**config.mk**
```make
export PLATFORM = ihp-sg13g2
export DESIGN_NAME = control_sequencer
export DESIGN_NICKNAME = d
export VERILOG_FILES = /design/src/rtl/cu_pkg.sv /design/src/rtl/cu_decoder.sv /design/src/rtl/control_sequencer.sv
export SDC_FILE = /design/constraint.sdc
export NUM_CORES = 1
export LEC_CHECK = 0
export ABC_AREA = 1
export BUFFER_PORTS_ARGS = -buffer_cell sg13g2_buf_2
export CAP_MARGIN = 0
export CELL_PAD_IN_SITES_DETAIL_PLACEMENT = 2
export CELL_PAD_IN_SITES_GLOBAL_PLACEMENT = 2
export CORE_MARGIN = 22
export CORE_UTILIZATION = 26
export CTS_CLUSTER_DIAMETER = 50
export CTS_CLUSTER_SIZE = 8
export DETAILED_ROUTE_END_ITERATION = 12
export GPL_ROUTABILITY_DRIVEN = 0
export PLACE_DENSITY = 0.85
export SETUP_SLACK_MARGIN = 0.02
export SYNTH_ARGS = -nofsm -noshare
export SYNTH_HDL_FRONTEND = slang
export SYNTH_HIERARCHICAL = 1
export SYNTH_SLANG_ARGS = --single-unit
export TNS_END_PERCENT = 100
```
**constraint.sdc**
```tcl
create_clock -name clock -period 1.81 [get_ports clock]
set_clock_uncertainty 0.15 [all_clocks]
set_input_delay 0.0905 -clock clock [delete_from_list [all_inputs] [get_ports clock]]
set_output_delay 0.0905 -clock clock [all_outputs]
set_load 0.005 [all_outputs]
```
**src/rtl/cu_pkg.sv**
```systemverilog
// rtl/cu_pkg.sv - shared opcodes, states, condition codes and IR field positions
package cu_pkg;

   typedef enum logic [2:0] {
      OP_ALU_R = 3'd0,
      OP_ALU_I = 3'd1,
      OP_LOAD  = 3'd2,
      OP_STORE = 3'd3,
      OP_B     = 3'd4,
      OP_BCOND = 3'd5,
      OP_RSVD  = 3'd6,
      OP_HALT  = 3'd7
   } op_e;

   // Sequencer state encoding
   typedef logic [1:0] state_t;
   localparam state_t ST_FETCH = 2'd0;
   localparam state_t ST_EXEC  = 2'd1;
   localparam state_t ST_MEM   = 2'd2;
   localparam state_t ST_HALT  = 2'd3;

   localparam logic [3:0] CC_EQ = 4'd0;
   localparam logic [3:0] CC_NE = 4'd1;
   localparam logic [3:0] CC_LT = 4'd2;
   localparam logic [3:0] CC_GE = 4'd3;
   localparam logic [3:0] CC_CS = 4'd4;
   localparam logic [3:0] CC_CC = 4'd5;

   localparam logic [4:0] FS_ADD = 5'b01000;

   localparam int OP_MSB  = 31;
   localparam int OP_LSB  = 29;
   localparam int FS_MSB  = 28;
   localparam int FS_LSB  = 24;
   localparam int DA_MSB  = 23;
   localparam int DA_LSB  = 19;
   localparam int SA_MSB  = 18;
   localparam int SA_LSB  = 14;
   localparam int SB_MSB  = 13;
   localparam int SB_LSB  = 9;
   localparam int IMM_MSB = 13;
   localparam int IMM_LSB = 0;
   localparam int CC_MSB  = 22;
   localparam int CC_LSB  = 19;

   localparam int FLAG_Z = 0;
   localparam int FLAG_N = 1;
   localparam int FLAG_C = 2;
   localparam int FLAG_V = 3;

   function automatic logic [63:0] sext14(input logic [13:0] imm);
      return {{50{imm[13]}}, imm};
   endfunction

   function automatic logic cond_holds(input logic [3:0] cc, input logic [3:0] flags);
      logic taken;
      case (cc)
         CC_EQ:   taken = flags[FLAG_Z];
         CC_NE:   taken = ~flags[FLAG_Z];
         CC_LT:   taken = flags[FLAG_N] ^ flags[FLAG_V];
         CC_GE:   taken = ~(flags[FLAG_N] ^ flags[FLAG_V]);
         CC_CS:   taken = flags[FLAG_C];
         CC_CC:   taken = ~flags[FLAG_C];
         default: taken = 1'b0;
      endcase
      return taken;
   endfunction

endpackage

```
**src/rtl/cu_decoder.sv**
```systemverilog
// rtl/cu_decoder.sv - combinational control-word decode from IR and sequencer state
module cu_decoder
   import cu_pkg::*;
(
   input  logic [31:0] ir_i,
   input  state_t      state_i,
   output logic [4:0]  da_o,
   output logic [4:0]  sa_o,
   output logic [4:0]  sb_o,
   output logic [63:0] k_o,
   output logic        bs_o,
   output logic [4:0]  fs_o,
   output logic        reg_w_o,
   output logic        ram_w_o,
   output logic        sel_en_o
);

   op_e op;
   assign op = op_e'(ir_i[OP_MSB:OP_LSB]);

   always_comb begin
      da_o     = ir_i[DA_MSB:DA_LSB];
      sa_o     = ir_i[SA_MSB:SA_LSB];
      sb_o     = ir_i[SB_MSB:SB_LSB];
      k_o      = sext14(ir_i[IMM_MSB:IMM_LSB]);
      bs_o     = 1'b0;
      fs_o     = ir_i[FS_MSB:FS_LSB];
      reg_w_o  = 1'b0;
      ram_w_o  = 1'b0;
      sel_en_o = 1'b1;
      case (op)
         OP_ALU_R: reg_w_o = (state_i == ST_EXEC);
         OP_ALU_I: begin
            bs_o    = 1'b1;
            reg_w_o = (state_i == ST_EXEC);
         end
         OP_LOAD: begin
            bs_o     = 1'b1;
            fs_o     = FS_ADD;
            sel_en_o = 1'b0;
            reg_w_o  = (state_i == ST_MEM);
         end
         OP_STORE: begin
            // Store data comes from the register named in the DA field
            bs_o    = 1'b1;
            fs_o    = FS_ADD;
            sb_o    = ir_i[DA_MSB:DA_LSB];
            ram_w_o = (state_i == ST_EXEC);
         end
         default: ;
      endcase
   end

endmodule

```
**src/rtl/control_sequencer.sv**
```systemverilog
// rtl/control_sequencer.sv - FETCH/EXEC/MEM/HALT sequencer with pc, IR and flags
// Define CU_COND_BRANCH_EN to build the flag register and conditional branches.
module control_sequencer
   import cu_pkg::*;
(
   input  logic        clock,
   input  logic        reset,
   input  logic [31:0] instr,
   input  logic [3:0]  status,
   output logic [15:0] pc,
   output logic [4:0]  DA,
   output logic [4:0]  SA,
   output logic [4:0]  SB,
   output logic [63:0] K,
   output logic        BS,
   output logic [4:0]  FS,
   output logic        regW,
   output logic        ramW,
   output logic        selEN,
   output logic        halted
);

   state_t      state_q, state_d;
   logic [15:0] pc_q, pc_d;
   logic [31:0] ir_q, ir_d;
   logic        dec_reg_w, dec_ram_w;
   logic        branch_taken;
   logic [15:0] pc_inc, pc_target;
   op_e         op;

   assign op        = op_e'(ir_q[OP_MSB:OP_LSB]);
   assign pc_inc    = pc_q + 16'd1;
   assign pc_target = pc_q + K[15:0];

   cu_decoder u_decoder (
      .ir_i     (ir_q),
      .state_i  (state_q),
      .da_o     (DA),
      .sa_o     (SA),
      .sb_o     (SB),
      .k_o      (K),
      .bs_o     (BS),
      .fs_o     (FS),
      .reg_w_o  (dec_reg_w),
      .ram_w_o  (dec_ram_w),
      .sel_en_o (selEN)
   );

`ifdef CU_COND_BRANCH_EN
   logic [3:0] flags_q, flags_d;

   assign branch_taken = (op == OP_B) ||
                         ((op == OP_BCOND) && cond_holds(ir_q[CC_MSB:CC_LSB], flags_q));

   always_comb begin
      flags_d = flags_q;
      if ((state_q == ST_EXEC) && ((op == OP_ALU_R) || (op == OP_ALU_I)))
         flags_d = status;
   end

   always_ff @(posedge clock) begin
      if (reset) flags_q <= 4'd0;
      else       flags_q <= flags_d;
   end
`else
   logic unused_status;
   assign unused_status = ^status;
   assign branch_taken  = (op == OP_B);
`endif

   always_comb begin
      state_d = state_q;
      pc_d    = pc_q;
      ir_d    = ir_q;
      case (state_q)
         ST_FETCH: begin
            ir_d    = instr;
            state_d = ST_EXEC;
         end
         ST_EXEC: begin
            case (op)
               OP_LOAD: state_d = ST_MEM;
               OP_HALT: state_d = ST_HALT;
               default: begin
                  state_d = ST_FETCH;
                  pc_d    = branch_taken ? pc_target : pc_inc;
               end
            endcase
         end
         ST_MEM: begin
            state_d = ST_FETCH;
            pc_d    = pc_inc;
         end
         default: state_d = ST_HALT;
      endcase
   end

   always_ff @(posedge clock) begin
      if (reset) begin
         state_q <= ST_FETCH;
         pc_q    <= 16'd0;
         ir_q    <= 32'd0;
      end else begin
         state_q <= state_d;
         pc_q    <= pc_d;
         ir_q    <= ir_d;
      end
   end

   // Reset aborts the instruction, so no write may escape in the reset cycle
   assign regW   = dec_reg_w & ~reset;
   assign ramW   = dec_ram_w & ~reset;
   assign halted = (state_q == ST_HALT);
   assign pc     = pc_q;

endmodule

```
Yosys cells after proc, flatten, opt, wreduce, memory -nomap -nowiden. Index checks and enable logic that the tools add are counted.

Mux-type cells: 11. Multipliers: 0. Reduce and logical (&&, ||, !) cells: 8. Divide/modulo/power cells: 0. Add/subtract/negate cells: 2. Shift operators: 0. Bitwise logic cells: 3. $lt $le $gt $ge: 0. Equal/unequal tests: 9.

Operators with widths (number): $mux W16 (2); $pmux W16 S2 (1); $add A16 B1 Y16 const B (1); $add A16 B16 Y16 (1); $mux W5 (2); $eq A3 B2 Y1 const B (2); $eq A3 B3 Y1 const B (2); $pmux W2 S3 (1); $reduce_or A2 Y1 (3); $eq A2 B2 Y1 const B (2); $pmux W2 S2 (1); $eq A3 B1 Y1 const B (1); $logic_not A3 Y1 (1); $mux W1 (3); $reduce_or A3 Y1 (1); $and A1 B1 Y1 (2); $eq A2 B1 Y1 const B (1); $logic_not A2 Y1 (1); $ne A2 B2 Y1 const B (1); $pmux W1 S2 (1); $reduce_and A2 Y1 (1); $reduce_bool A2 Y1 (1); $not A1 Y1 (1).

Output and inout port bits: 105. Register bits: 50. Word-level logic and storage cells: 36. Input port bits: 38. Memories: 0. Bits in latches: 0. ROM bits: 0. Memory bits (writable): 0.

Logic depth before layout (Yosys ltp). Gate-level depths: netlist of the first run.

Depth after elaboration: 4. Mapped depth: 24. Mapped depth without buffers: 23.

Cells and area by module. The synthesis of the first run kept the hierarchy.

By module, submodules not included: control_sequencer (seq. area each 2449.4 um^2, cells each 408, times used 1, area each 5435.9 um^2); cu_decoder (seq. area each 0.0 um^2, cells each 110, times used 1, area each 836.4 um^2).

Worst setup path after synthesis of the first run. Ideal clock, no wire load.

Kind: register -> register. From: register ir_q[0]. To: register pc_q[15] (netlist: pc[15]). Cell stages (with the launch flop): 25. Period minus slack after synthesis: 1.923 ns. Data arrival time: 1.647 ns. Required time: 1.534 ns. Path slack: -0.113 ns. Buffers on the path: 1. Cells stage by stage: dfrbpq_1 -> buf_1 -> nand2_2 -> o21ai_1 -> nand2_1 -> nand2_2 -> nand2_2 -> nand2_2 -> nand2_2 -> nand3_1 -> nand3_1 -> nand2_2 -> nand2_2 -> nand2_2 -> nand3_1 -> nand2_2 -> nand3_1 -> nand2_2 -> nand3_1 -> nand2_1 -> nand2_1 -> nand2_1 -> nand3_1 -> nand2_1 -> a21oi_2.

Cells in the longest elaborated chain, start to end: 4.

RTL lines: from (decl) (line control_sequencer.sv:25) `logic [31:0] ir_q, ir_d;`; from (signal assigned) (line control_sequencer.sv:106) `ir_q <= ir_d;`; $add A16 B16 Y16 (line control_sequencer.sv:33) `assign pc_target = pc_q + K[15:0];`; $mux W16 (line control_sequencer.sv:86) `pc_d = branch_taken ? pc_target : pc_inc;`; $mux W16 (line control_sequencer.sv:81) `case (op)`; $pmux W16 S2 (line control_sequencer.sv:75) `case (state_q)`; to (signal assigned) (line control_sequencer.sv:105) `pc_q <= pc_d;`; to (decl) (line control_sequencer.sv:24) `logic [15:0] pc_q, pc_d;`.

Every way passes these cells. The select of a mux whose other input is x is not followed. A chain may end at the register's enable or synchronous reset.

Worst setup path in the final report of the first run.
From: register pc_q[0] (netlist: pc[0]). To: register pc_q[15] (netlist: pc[15]).

Cells in the longest elaborated chain, start to end: 4.

RTL lines (line): $add A16 B1 Y16 / $add A16 B16 Y16 (equally long branches) (control_sequencer.sv:32, control_sequencer.sv:33); $mux W16 (control_sequencer.sv:86); $mux W16 (control_sequencer.sv:81); $pmux W16 S2 * (control_sequencer.sv:75).

Every way passes the cells marked *; elsewhere a longest branch is shown, timed or not. The select of a mux whose other input is x is not followed.

==> impl_metrics.csv, run 1 <==
group,metric,value,unit
timing,tightest_slew,0.252,ns
setup_path,start_kind,"flop",
yosys,postSynthAreaPerCell,12.1,µm²
setup_path,reg2reg_to,"pc[15]",
setup_path,r2r_start,"pc[0]",
placed_design,pre_cts_ws,-0.261,ns
setup_path,crit_chain,"nand2_2 -> o21ai_1 -> nand2_1 -> nand2_2 -> nand2_2 -> nand2_2 -> nand2_2 -> nand3_1 -> nand3_1 -> nand2_2 -> nand2_2 -> nand2_2 -> nand3_1 -> nand2_2 -> nand3_1 -> nand2_2 -> nand3_1 -> nand2_2 -> nand3_1 -> nand3_1 -> nand2_1 -> a21oi_2",
pwr,pwr-share-clk,21.7,%
timing,rsz0062_at_grt,"yes",
setup_path,cpPeakStageDelay,0.20,ns
grt,grt_pass1_wl,34400,µm
setup_path,path_delay_family,"simple AND/OR/NAND/NOR gates",
timing,finalSetupViolCount,7,
drt,drt-wirelength-per-cell,29.3,µm
timing,layout_min_cycle_time,2.16,ns
yosys,syn-cell-area,6270,µm²
cts,root_buffer,"buf_8",
yosys,synth-simple-area-share,22.5,%
floorplan,fp.coreArea,23400,µm²
yosys,synth-warning-count,4,
finish,layout_common_cells,"buf_2 (150), buf_1 (97), inv_1 (84)",
finish,diodes,0,
hold_path,hold_start,"ir_q[18]",
cts,htreeDepth,3,
cts,cts.sinks,50,
finish,final_common_cell,"buf_2",
floorplan,row_count,40,
cts,cts_tree,"built",
grt,track_usage,7.84,%
cts,clock_path_buffers,2,
grt,grt_overflow,0,
timing,fmax,463,MHz
cts,worstSkewPairLatency,0.18,ns
setup_path,critPathMaxFanout,3,
timing,slew_violations,0,
flow_run,maxCapViolCount,0,
placed_design,port_buffers,138,
timing,post-route-period-util,119,%
drt,firstDrtPassIters,4,
cts,cts_made_buffers,9,
finish,post-route-util,38.5,%
drt,drt_iter0_drc,166,
timing,maxSlewHeadroom,90.0,%
grt,grt_start_max_net_pins,9,
yosys,syn-instance-count,518,
yosys,synth_compound_area_share,18.7,%
yosys,synth_comb_area_leader,"simple AND/OR/NAND/NOR gates",
grt,grt_pass1_vias,4440,
finish,drive_gt1_share,27.2,%
hold_path,worstHoldPathCells,2,
hold_path,hold_end,"ir_q[18]",
finish,design_area,9040,µm²
floorplan,taps,0,
setup_path,end_kind,"flop",
drt,routed_wl,22700,µm
placed_design,place_area,7900,µm²
finish,n_fill_cell,1712,
yosys,synth-seq-area-share,39.1,%
setup_path,cpMaxStageDelayCell,"dfrbpq_2",
finish,final_cells,777,
yosys,ys_ff_latch,50,
timing,drv_fanout,0,
grt,antenna_found_initial,0,
pwr,pwr-share-seq,53.6,%
setup_path,reg2reg_slack,-0.35,ns
timing,final.setup.worst_slack,-0.351,ns
floorplan,dieArea,39700,µm²
pwr,powerDensity,353,nW/µm²
setup_path,crit_buf_inv,0,
outcome,violations,"negative setup slack",
pwr,p_int,2.36,mW
yosys,synth_mux_area_share,0,%
timing,whs,0.190,ns
pwr,combPwrFrac,24.7,%
floorplan,ios,143,
pwr,power_switching,0.826,mW
pwr,vdd_ir_drop_max,0.00791,V
finish,synthToLayoutAreaGrowth,44.1,%
yosys,ys_types,26,
pwr,p_leak,927,nW
drt,vias,4065,
setup_path,cp.arrival,2.07,ns
outcome,status,"finished with violations",
finish,fin_nets,811,
floorplan,die_x,199,µm
setup_path,required,1.72,ns
drt,post-route-drc-count,0,
placed_design,placed_cells,698,
timing,final_hold_viol_count,0,
hold_path,hp-class,"flop to flop",
floorplan,die_h,199,µm
setup_path,rr_worst_depth,22,
pwr,p_sw_share,25.9,%
cts,clk_pin_slew,0.04,ns
yosys,synth_xor_area_share,1.62,%
placed_design,dpl.hpwl,16100,µm
setup_path,crit_top_cell,"nand2_2",
drt,vias_per_cell,5.23,
drt,antenna_left,0,
setup_path,worstSetupPathType,"flop to flop",
floorplan,initial_core_util,26.8,%
[power by group through the flow]
stage               combinational [mW]  clock [mW]  sequential [mW]
finish                           0.788       0.693             1.71
global route                     0.875       0.761             1.72
CTS                              0.752       0.717             1.71
detailed placement               0.685           0             1.72
global placement                 0.648           0             1.71
floorplan                        0.378           0             1.70
[registers in the layout (all words and copies together), names as in the netlist]
| register | flops |
|---|---|
| ir_q | 32 |
| state_q | 2 |
| pc | 16 |
[synthesized netlist by cell type]
master | instances | share of area, %
a21o_1 | 4 | 0.81
buf_4 | 2 | 0.46
a21oi_2 | 1 | 0.23
xor2_1 | 5 | 1.2
nand2_1 | 64 | 7.4
nor2_1 | 24 | 2.8
xnor2_1 | 2 | 0.46
a21oi_1 | 60 | 8.7
nand2b_1 | 9 | 1.3
tiehi | 1 | 0.12
inv_1 | 78 | 6.8
buf_2 | 1 | 0.14
nand2_2 | 15 | 2.6
buf_1 | 90 | 10
nor3_1 | 10 | 1.4
a221oi_1 | 9 | 2.1
dfrbpq_1 | 50 | 39
o21ai_1 | 48 | 6.9
nor2b_1 | 8 | 1.2
nor2_2 | 9 | 1.6
nand3b_1 | 5 | 1.0
and2_1 | 1 | 0.14
nand3_1 | 18 | 2.6
or2_1 | 2 | 0.29
and3_1 | 1 | 0.20
inv_4 | 1 | 0.17
[per-stage QoR]
| stage | total power [mW] | setup TNS, ns |
|---|---|---|
| 4_1_cts | 3.18 | -1.17 |
| 6_report | 3.19 | -1.97 |
| 2_1_floorplan | 2.07 | -0.153 |
| 5_1_grt | 3.36 | -3.78 |
| 3_3_place_gp | 2.36 | -0.314 |
| 3_5_place_dp | 2.41 | -1.09 |
[per-layer routing]
layer	routed length (µm)	track usage (%)
Metal5	0	0
Metal4	618	0.293
Metal3	8450	10.4
Metal2	13700	22.1
[logic make-up (layout without fill, tap and decap cells)]
kind of cell    count (synthesis)  count (layout)
simple gates                  166             166
other cells                     1              50
compound gates                122             122
xor+xnor                        7               7
flops                          50              50
buf+inv                       172             382
[cell type report]
type	count	area (µm²)	share of cell area, %
tie cells	50	363	4.02
clock buffers	9	212	2.35
clock inverters	6	32.7	0.361
repair buffers	288	2780	30.8
flip-flops and latches	50	2460	27.2
inverters	79	435	4.82
multi-input cells	295	2750	30.4
[tightest hold or removal path: stages, from the launching register on]
cell and delay [ns]:
dfrbpq_1 0.18, o21ai_1 0.10, a21oi_1 0.03
[worst max-delay path by stage]
stage,startpoint,endpoint,cells past startpoint
floorplan,ir_q[0],pc[15],24
global placement,pc[1],pc[15],23
detailed placement,pc[1],pc[15],22
CTS,pc[0],pc[15],23
global route,pc[0],pc[15],22
finish,pc[0],pc[15],22
[timing repair]
action / 4_1_cts / 5_1_grt
setup buffers: 33 / 12
endpoints found under the setup margin: 6 / 10
hold buffers: 33 / 0
endpoints found under the hold margin: 33 / 0
resized for setup: 12 / 22
pin swaps: 15 / 16
Power figures use the tool's default switching activity.
==> run 2, diff against run 1 <==
--- a/config.mk
+++ b/config.mk
@@ -8,15 +8,14 @@
 export ABC_AREA = 1
 export BUFFER_PORTS_ARGS = -buffer_cell sg13g2_buf_2
 export CAP_MARGIN = 0
-export CELL_PAD_IN_SITES_DETAIL_PLACEMENT = 2
-export CELL_PAD_IN_SITES_GLOBAL_PLACEMENT = 2
 export CORE_MARGIN = 22
-export CORE_UTILIZATION = 26
+export CORE_UTILIZATION = 30
+export CTS_BUF_LIST = sg13g2_buf_4 sg13g2_buf_8 sg13g2_buf_16
 export CTS_CLUSTER_DIAMETER = 50
 export CTS_CLUSTER_SIZE = 8
 export DETAILED_ROUTE_END_ITERATION = 12
 export GPL_ROUTABILITY_DRIVEN = 0
-export PLACE_DENSITY = 0.85
+export PLACE_DENSITY = 0.62
 export SETUP_SLACK_MARGIN = 0.02
 export SYNTH_ARGS = -nofsm -noshare
 export SYNTH_HDL_FRONTEND = slang
==> constraint.sdc (replaced) <==
create_clock -name clock -period 1.81 [get_ports clock]
set_clock_uncertainty 0.15 [all_clocks]
set_input_delay 0.362 -clock clock [delete_from_list [all_inputs] [get_ports clock]]
set_output_delay 0.362 -clock clock [all_outputs]
set_load 0.005 [all_outputs]
==> run 2 against run 1 <==
Net effect:
- the flow still finishes with violations (negative setup slack)
- non-clock buffer count shrank 17
- combinational power fell by 12%
- maximum frequency is 6.5% higher
- wire length is 28% lower
- register-to-register slack improved by 0.13 ns
- sequential cell count stayed put
- critical path type unchanged
- critical endpoint unchanged
- largest cell class is now multi-input combinational cells
- largest power group unchanged
==> impl_metrics.csv, run 2 (synthesized netlist as in run 1, its figures left out) <==
group,metric,value,unit
drt,drt-wirelength-per-cell,21.7,µm
finish,drive_gt1_share,25.4,%
floorplan,dieArea,35600,µm²
placed_design,dpl.hpwl,12800,µm
grt,track_usage,6.31,%
drt,vias_per_cell,4.91,
outcome,status,"finished with violations",
cts,root_buffer,"buf_8",
finish,final_common_cell,"buf_2",
timing,tightest_slew,0.200,ns
hold_path,hp-class,"flop to flop",
setup_path,worstSetupPathType,"flop to flop",
cts,htreeDepth,3,
finish,synthToLayoutAreaGrowth,35.1,%
placed_design,placed_cells,692,
finish,diodes,0,
outcome,violations,"negative setup slack",
floorplan,taps,0,
hold_path,hold_start,"ir_q[26]",
placed_design,port_buffers,138,
setup_path,end_kind,"flop",
drt,drt_iter0_drc,140,
cts,cts.sinks,50,
finish,fin_nets,794,
timing,final.setup.worst_slack,-0.219,ns
floorplan,fp.coreArea,20800,µm²
cts,cts_tree,"built",
setup_path,reg2reg_slack,-0.22,ns
timing,final_hold_viol_count,0,
floorplan,row_count,38,
finish,largest_reg_flops,32,
setup_path,critPathMaxFanout,3,
timing,drv_fanout,0,
pwr,vdd_ir_drop_max,0.00460,V
floorplan,initial_core_util,30.2,%
drt,vias,3731,
timing,finalSetupViolCount,7,
pwr,powerDensity,360,nW/µm²
cts,worstSkewPairLatency,0.17,ns
pwr,pwr-share-seq,55.7,%
pwr,power_switching,0.731,mW
timing,fin_tns_setup,-1.15,ns
timing,layout_min_cycle_time,2.03,ns
drt,routed_wl,16500,µm
pwr,pwr-share-clk,21.7,%
timing,rsz0062_at_grt,"yes",
timing,slew_violations,0,
setup_path,cp.arrival,1.93,ns
grt,antenna_found_initial,0,
floorplan,die_h,189,µm
finish,largest-register,"ir_q",
cts,cts_made_buffers,9,
drt,antenna_left,0,
grt,grt_pass1_wl,25700,µm
pwr,p_int,2.32,mW
setup_path,start_kind,"flop",
cts,clk_pin_slew,0.03,ns
hold_path,hold_end,"ir_q[26]",
timing,maxSlewHeadroom,92.0,%
setup_path,r2r_start,"pc[1]",
grt,grt_overflow,0,
drt,firstDrtPassIters,4,
grt,grt_pass1_vias,3830,
grt,grt_start_max_net_pins,10,
setup_path,required,1.71,ns
hold_path,worstHoldPathCells,2,
timing,post-route-period-util,112,%
pwr,p_leak,803,nW
drt,post-route-drc-count,0,
finish,layout_common_cells,"buf_2 (146), buf_1 (124), inv_1 (84)",
cts,clock_path_buffers,2,
floorplan,ios,143,
flow_run,maxCapViolCount,0,
setup_path,rr_worst_depth,23,
floorplan,die_x,189,µm
timing,fmax,493,MHz
pwr,p_sw_share,23.9,%
setup_path,reg2reg_to,"pc[15]",
pwr,combPwrFrac,22.6,%
finish,final_cells,760,
-- run 2: power groups by stage --
stage / clock, mW / combinational [mW] / sequential [mW]
detailed placement: 0 / 0.638 / 1.71
floorplan: 0 / 0.378 / 1.70
global placement: 0 / 0.627 / 1.71
finish: 0.664 / 0.690 / 1.70
global route: 0.731 / 0.773 / 1.71
CTS: 0.695 / 0.684 / 1.70
-- run 2: area by class of cell --
cell class                 instances  area, µm²
inverter                          79        435
clock inverter                     6       32.7
clock buffer                       9        212
sequential                        50       2460
tie                               50        363
multi-input combinational        295       2730
fill                            1374      12300
timing repair buffer             271       2250
-- run 2: per-stage QoR --
| step | total power [mW] | utilization [%] | setup WS [ns] | instance area (µm²) | hold slack, ns |
|---|---|---|---|---|---|
| 2_1_floorplan | 2.07 | - | -0.0899 | 6630 | 0.157 |
| 3_3_place_gp | 2.34 | 37.6 | -0.148 | 7790 | 0.173 |
| 3_5_place_dp | 2.35 | 37.6 | -0.183 | 7790 | 0.174 |
| 4_1_cts | 3.08 | 41.0 | -0.158 | 8520 | 0.180 |
| 5_1_grt | 3.22 | 40.8 | -0.432 | 8470 | 0.183 |
| 6_report | 3.05 | 40.8 | -0.219 | 8470 | 0.182 |
-- run 2: worst max-delay path by stage --
stage / end / startpoint
final: pc[15] / pc[1]
after global placement: pc[15] / pc[1]
after global routing: pc[15] / ir_q[0]
after floorplan: pc[15] / ir_q[0]
after detailed placement: pc[15] / ir_q[1]
after CTS: pc[15] / ir_q[0]
-- run 2: critical path, stage by stage (launching register included) --
cell      delay, ns
dfrbpq_2       0.20
nor2_2         0.05
o21ai_1        0.14
nand2_1        0.10
nand2_2        0.06
nand2_2        0.05
nand2_2        0.04
nand2_2        0.05
nand3_1        0.05
nand3_1        0.09
nand2_2        0.06
nand2_2        0.05
nand2_2        0.04
nand3_1        0.12
nand2_2        0.06
nand3_1        0.13
nand2_2        0.05
nand3_1        0.09
nand2_1        0.06
nand2_1        0.05
nand2_1        0.04
nand3_1        0.07
nand2_1        0.06
a21oi_2        0.05
-- run 2: what timing repair did --
item / in CTS / in global routing
pin swaps: 13 / 17
hold buffers: 0 / 0
setup buffers: 64 / 6
resized for setup: 6 / 8
setup endpoints to repair: 5 / 9
-- run 2: per-layer routing --
metal   part of all wire [%]  routed length, µm  track usage (%)  vias up
Metal5                     0                  0                0        -
Metal4                   4.1                672            0.440        0
Metal3                    43               7050             9.90       96
Metal2                    53               8740             15.6     1582
Metal1                     -                  -                -     2053
==> run 3, diff against run 2 <==
--- a/config.mk
+++ b/config.mk
@@ -9,13 +9,13 @@
 export BUFFER_PORTS_ARGS = -buffer_cell sg13g2_buf_2
 export CAP_MARGIN = 0
 export CORE_MARGIN = 22
-export CORE_UTILIZATION = 30
+export CORE_UTILIZATION = 35
 export CTS_BUF_LIST = sg13g2_buf_4 sg13g2_buf_8 sg13g2_buf_16
 export CTS_CLUSTER_DIAMETER = 50
 export CTS_CLUSTER_SIZE = 8
 export DETAILED_ROUTE_END_ITERATION = 12
 export GPL_ROUTABILITY_DRIVEN = 0
-export PLACE_DENSITY = 0.62
+export PLACE_DENSITY = 0.69
 export SETUP_SLACK_MARGIN = 0.02
 export SYNTH_ARGS = -nofsm -noshare
 export SYNTH_HDL_FRONTEND = slang
==> run 3 against run 2 <==
Net effect:
- critical endpoint unchanged
- final area is 4.4% lower
- utilization up 5.1 points
- the flow still finishes with violations (negative setup slack)
- count of clock-buffer cells in the layout did not move
- sequential cell count stayed put
- largest cell class unchanged
- clock power shrank 31%
- worst setup slack worse by 0.0037 ns
==> impl_metrics.csv, run 3 (synthesized netlist as in run 1, its figures left out) <==
group,metric,value,unit
timing,final_hold_viol_count,0,
grt,grt_pass1_vias,3601,
placed_design,dpl.hpwl,12900,µm
outcome,status,"finished with violations",
cts,cts_tree,"built",
setup_path,cp.arrival,2.00,ns
cts,worstSkewPairLatency,0.23,ns
finish,drive_gt1_share,25.7,%
cts,clock_path_buffers,2,
outcome,violations,"negative setup slack",
finish,layout_common_cells,"buf_2 (142), buf_1 (93), inv_1 (84)",
grt,grt_overflow,0,
placed_design,port_buffers,138,
finish,final_common_cell,"buf_2",
floorplan,ios,143,
setup_path,end_kind,"flop",
grt,grt_start_max_net_pins,9,
finish,synthToLayoutAreaGrowth,29.2,%
placed_design,place_area,7860,µm²
grt,grt_pass1_wl,23500,µm
finish,largest-register,"ir_q",
floorplan,row_count,35,
finish,largest_reg_flops,32,
pwr,vdd_ir_drop_max,0.00511,V
floorplan,fp.coreArea,17700,µm²
cts,clk_pin_slew,0.06,ns
timing,tightest_slew,0.196,ns
flow_run,maxCapViolCount,0,
hold_path,hp-class,"primary input to flop",
setup_path,crit_top_cell,"nand2_2",
drt,vias,3585,
timing,slew_violations,0,
setup_path,cpPeakStageDelay,0.20,ns
finish,post-route-util,45.9,%
setup_path,start_kind,"flop",
timing,layout_min_cycle_time,2.03,ns
timing,maxSlewHeadroom,92.2,%
floorplan,dieArea,31600,µm²
timing,drv_fanout,0,
finish,fin_nets,759,
pwr,p_leak,624,nW
drt,firstDrtPassIters,5,
finish,diodes,0,
drt,vias_per_cell,4.94,
drt,post-route-drc-count,0,
finish,design_area,8100,µm²
drt,antenna_left,0,
timing,finalSetupViolCount,6,
timing,fmax,492,MHz
setup_path,path_delay_family,"simple AND/OR/NAND/NOR gates",
cts,cts_made_buffers,9,
setup_path,crit_chain,"nand2_2 -> o21ai_1 -> nand2_1 -> nand2_2 -> nand2_2 -> nand2_2 -> nand2_2 -> nand3_1 -> nand3_1 -> nand2_2 -> nand2_2 -> nand2_2 -> nand3_1 -> nand2_2 -> nand3_1 -> nand2_2 -> nand3_1 -> nand2_2 -> nand3_1 -> nand3_1 -> nand2_1 -> a21oi_2",
grt,antenna_found_initial,0,
cts,cts.sinks,50,
grt,track_usage,6.63,%
setup_path,cpMaxStageDelayCell,"dfrbpq_2",
timing,final.setup.worst_slack,-0.223,ns
floorplan,die_h,178,µm
cts,htreeDepth,3,
floorplan,die_x,178,µm
drt,drt-wirelength-per-cell,21.2,µm
drt,drt_iter0_drc,176,
setup_path,required,1.78,ns
drt,routed_wl,15400,µm
timing,post-route-period-util,112,%
setup_path,critPathMaxFanout,3,
cts,root_buffer,"buf_4",
floorplan,initial_core_util,35.5,%
setup_path,worstSetupPathType,"flop to flop",
setup_path,crit_buf_inv,0,
timing,rsz0062_at_grt,"yes",
pwr,powerDensity,344,nW/µm²
floorplan,taps,0,
==> run 3: final cells by class <==
cell class              count  area (µm²)
clock inverters             6        32.7
tie cells                  50         363
repair buffers            236        1980
multi-input cells         295        2710
flip-flops and latches     50        2450
inverters                  79         435
clock buffers               9         131
fillers                  1162        9550
==> run 3: per-stage QoR <==
step	std cells	setup TNS [ns]	power, mW	setup slack (ns)	hold WS, ns
5_1_grt	725	-1.92	2.94	-0.435	0.110
2_1_floorplan	567	-0.153	2.07	-0.0899	0.157
4_1_cts	731	-0.849	2.82	-0.191	0.120
3_3_place_gp	701	-0.369	2.33	-0.129	0.169
3_5_place_dp	703	-0.665	2.35	-0.182	0.172
6_report	725	-0.860	2.79	-0.223	0.137
==> run 3: routing by layer <==
metal | track usage (%) | vias up | routed length, µm
Metal5 | 0 | - | 50
Metal1 | - | 1979 | -
Metal3 | 10.1 | 72 | 6620
Metal4 | 0 | 8 | 472
Metal2 | 17.2 | 1526 | 8260
==> run 3: path summary, 6_finish.rpt <==
path	startpoint	to	slack [ns]	cells after the start
worst min-delay path	instr[27]	ir_q[27]	0.14	3
worst max-delay path	pc[0]	pc[15]	-0.22	22
worst min register to register	ir_q[26]	ir_q[26]	0.19	2
worst max register to register	pc[0]	pc[15]	-0.22	22
==> run 3: what timing repair did <==
item / 4_1_cts / 5_1_grt
gates resized for setup: 4 / 4
pin swaps: 6 / 11
hold buffers: 0 / 0
endpoints found under the hold margin: 0 / 0
setup buffers: 13 / 3
endpoints found under the setup margin: 6 / 7
==> run 3: report_power, final <==
| group | total [mW] | internal, mW | switching, mW |
|---|---|---|---|
| combinational | 0.647 | 0.292 | 0.355 |
| sequential | 1.69 | 1.62 | 0.0673 |
| clock | 0.455 | 0.194 | 0.261 |
| total | 2.79 | 2.11 | 0.684 |
==> run 3: worst reg2reg max path, stage delays in order, from the launching register on <==
cell,delay [ns]
dfrbpq_2,0.20
nand2_2,0.06
o21ai_1,0.14
nand2_1,0.10
nand2_2,0.05
nand2_2,0.04
nand2_2,0.04
nand2_2,0.05
nand3_1,0.06
nand3_1,0.11
nand2_2,0.07
nand2_2,0.05
nand2_2,0.04
nand3_1,0.11
nand2_2,0.06
nand3_1,0.11
nand2_2,0.05
nand3_1,0.10
nand2_2,0.06
nand3_1,0.07
nand3_1,0.05
nand2_1,0.07
a21oi_2,0.06
